File: src/rtl/hazard_pkg.sv
// hazard_pkg: shared types and constants for the pipeline hazard controller.
//   state_t              - FSM state encoding (IDLE, LOAD_STALL)
//   CNT_W                - width of the load-use bubble counter
//   MAX_LOAD_USE_STALLS  - largest bubble count the counter can hold
package hazard_pkg;

    localparam int CNT_W               = 3;
    localparam int MAX_LOAD_USE_STALLS = 7;

    typedef enum logic {
        IDLE,
        LOAD_STALL
    } state_t;

endpackage

File: src/rtl/hazard_perf_counter.sv
// hazard_perf_counter: free-running enable counter, wraps modulo 2^WIDTH.
//   clk      in   core clock, rising edge
//   reset_n  in   asynchronous active-low reset, clears count
//   en       in   increment this cycle
//   count    out  current count
module hazard_perf_counter #(
    parameter int WIDTH = 32
) (
    input  logic             clk,
    input  logic             reset_n,
    input  logic             en,
    output logic [WIDTH-1:0] count
);

    always_ff @(posedge clk or negedge reset_n) begin
        if (!reset_n) begin
            count <= '0;
        end else if (en) begin
            count <= count + WIDTH'(1);
        end
    end

endmodule

File: src/rtl/hazard_control_unit.sv
// hazard_control_unit: load-use bubble insertion, taken-branch flush and
// data-memory freeze for the 5-stage core. Sits between ID and EX.
// Build option: define HAZARD_PERF_EN to enable the stall/flush counters;
// without it stall_cycles and flush_count are tied to zero.
//   clk, reset_n                 clock, asynchronous active-low reset
//   mem_re_E, rd_E               EX instruction is a load / its destination
//   rs1_D, rs2_D                 ID instruction source registers
//   rs1_used_D, rs2_used_D       ID instruction really reads rs1 / rs2
//   branch_taken_E               EX instruction redirects the PC
//   dmem_busy                    data memory access still pending
//   pc_write_en, ifid_write_en   PC / IF-ID may update
//   ifid_flush, idex_flush       clear IF-ID / bubble into ID-EX
//   freeze                       hold EX-MEM and MEM-WB
//   stall                        load-use stall active this cycle
//   stall_cycles, flush_count    performance counters
module hazard_control_unit
    import hazard_pkg::*;
#(
    parameter int   NUM_REGS        = 32,
    parameter int   LOAD_USE_STALLS = 1,
    parameter int   PERF_W          = 32,
    localparam int  REG_AW          = $clog2(NUM_REGS)
) (
    input  logic              clk,
    input  logic              reset_n,
    input  logic              mem_re_E,
    input  logic [REG_AW-1:0] rd_E,
    input  logic [REG_AW-1:0] rs1_D,
    input  logic [REG_AW-1:0] rs2_D,
    input  logic              rs1_used_D,
    input  logic              rs2_used_D,
    input  logic              branch_taken_E,
    input  logic              dmem_busy,
    output logic              pc_write_en,
    output logic              ifid_write_en,
    output logic              ifid_flush,
    output logic              idex_flush,
    output logic              freeze,
    output logic              stall,
    output logic [PERF_W-1:0] stall_cycles,
    output logic [PERF_W-1:0] flush_count
);

    generate
        if (NUM_REGS < 2 || (NUM_REGS & (NUM_REGS - 1)) != 0 ||
            LOAD_USE_STALLS < 1 || LOAD_USE_STALLS > MAX_LOAD_USE_STALLS) begin : g_bad_params
            $error("hazard_control_unit: NUM_REGS must be a power of two and LOAD_USE_STALLS in 1..7");
        end
    endgenerate

    localparam logic [CNT_W-1:0] RELOAD = CNT_W'(LOAD_USE_STALLS - 1);

    state_t           state, next_state;
    logic [CNT_W-1:0] cnt, next_cnt;
    logic             hazard_D;

    assign hazard_D = mem_re_E && (rd_E != '0) &&
                      ((rs1_used_D && rs1_D == rd_E) || (rs2_used_D && rs2_D == rd_E));

    always_ff @(posedge clk or negedge reset_n) begin
        if (!reset_n) begin
            state <= IDLE;
            cnt   <= '0;
        end else begin
            state <= next_state;
            cnt   <= next_cnt;
        end
    end

    // Outputs are gated by reset_n so an asserted reset overrides every
    // input combinationally, not just at the next clock edge.
    always_comb begin
        next_state    = state;
        next_cnt      = cnt;
        pc_write_en   = 1'b1;
        ifid_write_en = 1'b1;
        ifid_flush    = 1'b0;
        idex_flush    = 1'b0;
        freeze        = 1'b0;
        stall         = 1'b0;
        if (reset_n) begin
            if (dmem_busy) begin
                // Everything holds; a taken branch is re-presented next cycle.
                freeze        = 1'b1;
                pc_write_en   = 1'b0;
                ifid_write_en = 1'b0;
            end else if (branch_taken_E) begin
                ifid_flush = 1'b1;
                idex_flush = 1'b1;
                next_state = IDLE;
                next_cnt   = '0;
            end else if (state == LOAD_STALL) begin
                pc_write_en   = 1'b0;
                ifid_write_en = 1'b0;
                idex_flush    = 1'b1;
                stall         = 1'b1;
                next_cnt      = cnt - CNT_W'(1);
                if (cnt == CNT_W'(1)) begin
                    next_state = IDLE;
                end
            end else if (hazard_D) begin
                pc_write_en   = 1'b0;
                ifid_write_en = 1'b0;
                idex_flush    = 1'b1;
                stall         = 1'b1;
                if (LOAD_USE_STALLS > 1) begin
                    next_state = LOAD_STALL;
                    next_cnt   = RELOAD;
                end
            end
        end
    end

`ifdef HAZARD_PERF_EN
    hazard_perf_counter #(.WIDTH(PERF_W)) u_stall_ctr (
        .clk     (clk),
        .reset_n (reset_n),
        .en      (stall),
        .count   (stall_cycles)
    );

    hazard_perf_counter #(.WIDTH(PERF_W)) u_flush_ctr (
        .clk     (clk),
        .reset_n (reset_n),
        .en      (ifid_flush),
        .count   (flush_count)
    );
`else
    assign stall_cycles = '0;
    assign flush_count  = '0;
`endif

endmodule

File: config.mk
export PLATFORM = asap7
export DESIGN_NAME = hazard_control_unit
export DESIGN_NICKNAME = d
export VERILOG_FILES = /design/src/rtl/hazard_pkg.sv /design/src/rtl/hazard_perf_counter.sv /design/src/rtl/hazard_control_unit.sv
export SDC_FILE = /design/constraint.sdc
export NUM_CORES = 1
export LEC_CHECK = 0
export CAP_MARGIN = 20
export CORE_MARGIN = 1
export CORE_UTILIZATION = 60
export CORNER = BC
export CTS_CLUSTER_DIAMETER = 50
export DETAILED_ROUTE_END_ITERATION = 8
export DONT_BUFFER_PORTS = 1
export MAX_ROUTING_LAYER = M5
export PLACE_DENSITY = 0.84
export SYNTH_ARGS = -nofsm -noshare
export SYNTH_HDL_FRONTEND = slang
export SYNTH_SLANG_ARGS = --single-unit
export TNS_END_PERCENT = 30
File: constraint.sdc
# times in ps, capacitances in fF
create_clock -name clk -period 297 [get_ports clk]
set_input_delay 29.7 -clock clk [delete_from_list [all_inputs] [get_ports clk]]
set_output_delay 29.7 -clock clk [all_outputs]
set_load 1 [all_outputs]
==> metrics.cfg, run 1 <==
[finish]
nets = 147
fill_cells = 102
fin_util_pct = 61.6
antenna_cells = 0
final_cell_mix = TIELOx1 (64), XOR2x2 (8), INVx1 (7)
layout-drive-gt1-share_pct = 17.9
area_delta_synth_final_pct = -5.44
final_common_cell = TIELOx1

[global_route]
grt_max_degree = 8
globalRouteOverflowTotal = 0
first_global_vias = 785
gr-usage-all-layers_pct = 8.66
grt_pass1_wl_um = 335

[power]
seqPwrFrac_pct = 23.9
p_total_w = 0.0000617
power_leakage_nw = 4.42
p_clk_share_pct = 35.7
power_density_nw_per_um2 = 5790
p_sw_share_pct = 38.6
switchingPower_w = 0.0000238
power.internal_w = 0.0000379
ir_worst_vdd_uv = 1880
power_frac_comb_pct = 40.4

[placement]
routabilityCongestion = 0.588
dp_hpwl_um = 209
io_buffer_count = 0

[logic_synthesis]
syn_inst = 117
yosys.area.top_type = BUFx2
syn-cell-area_um2 = 11.3
ys_types = 24
ys_ff_latch = 4
synth_top_area_share_pct = 42.1
synthTopCellsByArea = BUFx2 (42%), DFFASRHQNx1 (13%), XOR2x2 (11%)
seq_area_frac_synth_pct = 13.5
syn_avg_cell_area_um2 = 0.0962
yosysWarnings = 1

[critical_path]
r2r_slack_ps = 156
required_ps = 267
crit_type = in2out
r2r-start = state
crit_fanout = 2
worst_path_largest_cell_delay_ps = 26
cp-end-kind = output pin
cp-start-kind = input port
cp.arrival_ps = 135
cp_cell_sequence = XOR2x2 > OR4x1 > OR3x1 > AOI211x1 > OA211x2
worst_path_max_delay_cell = OR4x1
critical_path.startpoint = rs2_D[4]

[clock_network]
cts-buffers-inserted = 3
cts_tree = built
postCtsSetupBuffers = 0
clk_pin_slew_worst_paths_ps = 8
cts_root_buf = BUFx2
clkSinkCount = 4
clock_latency_ps = 26
htreeDepth = 1
cts_buffer_depth = 2

[run_status]
status = complete, no violations

[sta]
rsz0062_at_grt = false
relSlewSlack_pct = 89.6
layout_min_cycle_time_ps = 165
max_slew.worst_pin.slew_ps = 33.2
fin_tns_setup_ps = 0
skew_ps = 1.21
slew_violations = 0
setup_viol = 0
period_share_pct = 55.4
finalHoldViolations = 0
fin_hold_ws_ps = 9.83
fmax_mhz = 6070

[routing]
num_vias = 717
wl_per_cell_um = 1.43
first_iter_violations = 6
drc = 0
dr.pass1.iters = 2
ant_nets = 0
viasPerCell = 4.69
wl_um = 219

[floorplanning]
dieArea_um2 = 40.1
core-area_um2 = 17.3
die_w_um = 6.33
dieHeight_um = 6.33
ios = 92
placementRows = 15
start_util_pct = 65.2

[worst_hold_path]
hp-class = in2async

[job]
cap_violations = 0

==> flip-flops by register name (all words and copies together) (netlist names) <==
signal  flops
cnt         3
state       1
==> kinds of logic (layout without fill, tap and decap cells) <==
group | after synthesis | after routing | synth area share (%)
buf+inv | 72 | 12 | 44.8
simple gates | 17 | 17 | 13.9
compound gates | 12 | 12 | 12.7
xor+xnor | 10 | 10 | 14.4
flops | 4 | 4 | 13.5
other cells | 2 | 68 | 0.777
==> synth_stat cells <==
cell / number
AOI221x1: 1
TIELOx1: 1
XOR2x2: 8
NOR2x1: 2
BUFx2: 65
NAND2x1: 4
TIEHIx1: 1
OR3x1: 1
OAI21x1: 1
AND4x1: 1
INVx1: 7
AOI21x1: 1
OA211x2: 2
AO21x1: 3
OR5x1: 1
XOR2x1: 1
OA21x2: 2
AO32x1: 1
AND3x1: 2
XNOR2x2: 1
OR4x1: 2
AOI211x1: 1
DFFASRHQNx1: 4
AND2x2: 4
==> worst max-delay path: cells and delay by family <==
kind / cells / cell delay (ps)
xor+xnor: 1 / 17
simple gates: 2 / 51
compound gates: 2 / 37
==> layout make-up <==
| type | count | area, um2 | area share [%] |
|---|---|---|---|
| Clock buffer | 3 | 0.219 | 2.05 |
| Inverter | 7 | 0.306 | 2.88 |
| Multi-Input combinational cell | 39 | 4.61 | 43.3 |
| Sequential cell | 4 | 1.52 | 14.2 |
| Tap cell | 30 | 0.875 | 8.22 |
| Tie cell | 68 | 2.97 | 27.9 |
| Timing Repair Buffer | 2 | 0.146 | 1.37 |
==> through the flow <==
step | cells | setup slack [ps] | area [um2]
2_1_floorplan | 183 | 124 | 14.1
3_3_place_gp | 148 | 133 | 10.3
3_5_place_dp | 148 | 132 | 10.3
4_1_cts | 153 | 132 | 10.6
5_1_grt | 153 | 128 | 10.6
6_report | 153 | 132 | 10.6
==> worst paths after layout <==
check	endpoint	cells after the start
worst min register to register	state	1
worst min-delay path	cnt[2]	2
min in group clk	cnt[1]	2
worst max-delay path	stall	5
worst max register to register	cnt[2]	4
max in group asynchronous	state	2
==> power by group through the flow <==
| stage | Combinational (W) | Sequential (W) | Clock [W] |
|---|---|---|---|
| 3_3_place_gp | 0.0000229 | 0.0000149 | 0 |
| 3_5_place_dp | 0.0000230 | 0.0000148 | 0 |
| 6_report | 0.0000249 | 0.0000147 | 0.0000220 |
| 4_1_cts | 0.0000239 | 0.0000147 | 0.0000219 |
| 5_1_grt | 0.0000267 | 0.0000149 | 0.0000234 |
| 2_1_floorplan | 0.0000406 | 0.0000147 | 0 |
==> routing by layer <==
| layer | global-route usage [%] | wire length [um] | vias to the layer above |
|---|---|---|---|
| M1 | - | - | 251 |
| M2 | 9.67 | 54 | 300 |
| M3 | 12.1 | 92 | 105 |
| M4 | 4.74 | 31 | 61 |
| M5 | 6.85 | 39 | 0 |
| M6 | - | 0 | 0 |
| M7 | - | 0 | - |
==> repair_timing <==
item	in CTS	in global routing
hold buffers	2	0
hold endpoints to repair	4	0
gates resized for setup	0	0
Power figures use the tool's default switching activity.
==> inputs of run 2 (changes only) <==
Settings changed: ABC_AREA set to 1.
Clock period 297 ps to 170 ps, I/O delays scaled along.
==> run 2 against run 1 <==
  * Clock skew barely moved
  * Setup slack got worse by 110 ps
  * Sequential share of layout area fell by 2.6 points
  * Largest power group unchanged
==> metrics.cfg, run 2 <==
[run_status]
status = complete, no violations

[floorplanning]
ios = 92
start_util_pct = 62.3
die_w_um = 6.73
dieArea_um2 = 45.3
dieHeight_um = 6.73
core-area_um2 = 21.6
placementRows = 17

[sta]
fmax_mhz = 6910
skew_ps = 1.21
relSlewSlack_pct = 89.3
setup_viol = 0
rsz0062_at_grt = false
fin_tns_setup_ps = 0
slew_violations = 0
period_share_pct = 85.1
finalHoldViolations = 0
max_slew.worst_pin.slew_ps = 34.3
layout_min_cycle_time_ps = 145

[clock_network]
cts_buffer_depth = 2
cts_root_buf = BUFx2
htreeDepth = 1
clkSinkCount = 4
clk_pin_slew_worst_paths_ps = 8
cts-resized-gates = 0
cts-buffers-inserted = 3
cts_tree = built
clock_latency_ps = 25

[logic_synthesis]
synth_top_cells_by_count = BUFx2 (65), INVx1 (10), NOR2x1 (10), NAND2x1 (6), XOR2x1 (6)
yosys.area.top_type = BUFx2
synthFlopType = DFFASRHQNx1
syn_avg_cell_area_um2 = 0.0995
ys_types = 22
syn-cell-area_um2 = 13.4
synthTopCellsByArea = BUFx2 (35%), DFFASRHQNx1 (11%), XOR2x1 (7.8%)
ys_ff_latch = 4
syn_inst = 135
synth_top_area_share_pct = 35.3
synthArstFlopShare_pct = 100
yosysMostFrequentCell = BUFx2
seq_area_frac_synth_pct = 11.3
yosysWarnings = 1

[finish]
area_delta_synth_final_pct = -3.15
largest-register = cnt
layout-drive-gt1-share_pct = 16.9
largest_reg_flops = 3
final_common_cell = TIELOx1
final_area_um2 = 13.0
reg.largest.list = cnt x3, state x1
final_cell_mix = TIELOx1 (64), INVx1 (10), NOR2x1 (10)
nets = 166
fill_cells = 131
antenna_cells = 0
fin_util_pct = 60.3

[placement]
io_buffer_count = 0
dp_hpwl_um = 227
routabilityCongestion = 0.535
placed_area_um2 = 12.6

[job]
cap_violations = 0

[critical_path]
cp-start-kind = register
path_delay_family = flip-flops
crit_type = reg2reg
crit_buf_inv = 1
worst_path_largest_cell_delay_ps = 48
required_ps = 181
cp-end-kind = register
cp.arrival_ps = 156
cp_cell_sequence = INVx1 > OA21x2 > AND3x2 > XOR2x1 > NOR2x2
crit_fanout = 4
worst_path_max_delay_cell = DFFASRHQNx1

[routing]
wl_um = 232
ant_nets = 0
viasPerCell = 4.44
num_vias = 781
drc = 0
dr.pass1.iters = 2
wl_per_cell_um = 1.32
first_iter_violations = 4

[worst_hold_path]
hp-class = in2reg

[power]
power_leakage_nw = 5.90
p_total_w = 0.000171
ir_worst_vdd_uv = 4070
power_density_nw_per_um2 = 13100

[global_route]
grt_pass1_wl_um = 347
grt_max_degree = 6
globalRouteOverflowTotal = 0
gr-usage-all-layers_pct = 8.10
first_global_vias = 882

==> run 2: changes by cell type in the layout (fill, tap and decap cells not counted), moves of 3 or more <==
| cell | before | now |
|---|---|---|
| NOR2x1 | 2 | 10 |
| INVx1 | 7 | 10 |
| XOR2x1 | 1 | 6 |
| XNOR2x2 | 1 | 5 |
| XOR2x2 | 8 | 5 |
==> run 2: per-stage QoR <==
| step | setup slack (ps) | std cells | hold WS [ps] |
|---|---|---|---|
| final | 25.3 | 176 | 3.14 |
| after global routing | 20.5 | 176 | 3.07 |
| after CTS | 25.4 | 176 | 2.63 |
| after detailed placement | 27.0 | 170 | 0.240 |
| after global placement | 30.2 | 170 | 0.226 |
| after floorplan | 31.9 | 201 | 0.0965 |
==> run 2: report_power, final <==
part / leakage [nW] / switching, W / internal, W
logic: 5.34 / 0.0000435 / 0.0000392
registers: 0.431 / 0.0000102 / 0.0000397
clock network: 0.130 / 0.0000148 / 0.0000232
total: 5.90 / 0.0000685 / 0.000102
==> run 2: timing repair <==
action | in CTS | in global routing
endpoints found under the hold margin | 4 | 0
hold buffers | 3 | 0
setup buffers | 0 | 0
==> run 2: per-layer routing <==
metal | track usage [%] | part of all wire [%] | vias up | wire length, um
M1 | - | - | 285 | -
M2 | 8.04 | 20 | 339 | 46
M3 | 10.9 | 38 | 107 | 88
M4 | 5.83 | 22 | 50 | 52
M5 | 6.67 | 19 | 0 | 45
M6 | - | 0 | 0 | 0
M7 | - | 0 | - | 0
==> run 2: kinds of logic after synthesis <==
group	share of synthesized area (%)
AO/OA/AOI/OAI	8.47
XOR/XNOR	19.8
buffers and inverters	39.1
flip-flops	11.3
other	0.651
AND/OR/NAND/NOR	20.7
==> run 2: final timing paths <==
check,start,end,depth (start not counted),slack [ps]
setup / recovery,state,cnt[2],5,25
setup reg to reg,state,cnt[2],5,25
hold reg to reg,state,state,1,43
max in group asynchronous,reset_n,cnt[1],3,149
hold / removal,dmem_busy,state,2,3
min in group asynchronous,reset_n,cnt[0],3,9
==> run 2: area by class of cell <==
cell class	count	area [um2]	area share [%]
Multi-Input combinational cell	53	6.58	50.6
Tie cell	68	2.97	22.9
Sequential cell	4	1.52	11.7
Tap cell	34	0.991	7.62
Inverter	11	0.510	3.92
Clock buffer	3	0.219	1.68
Timing Repair Buffer	3	0.219	1.68
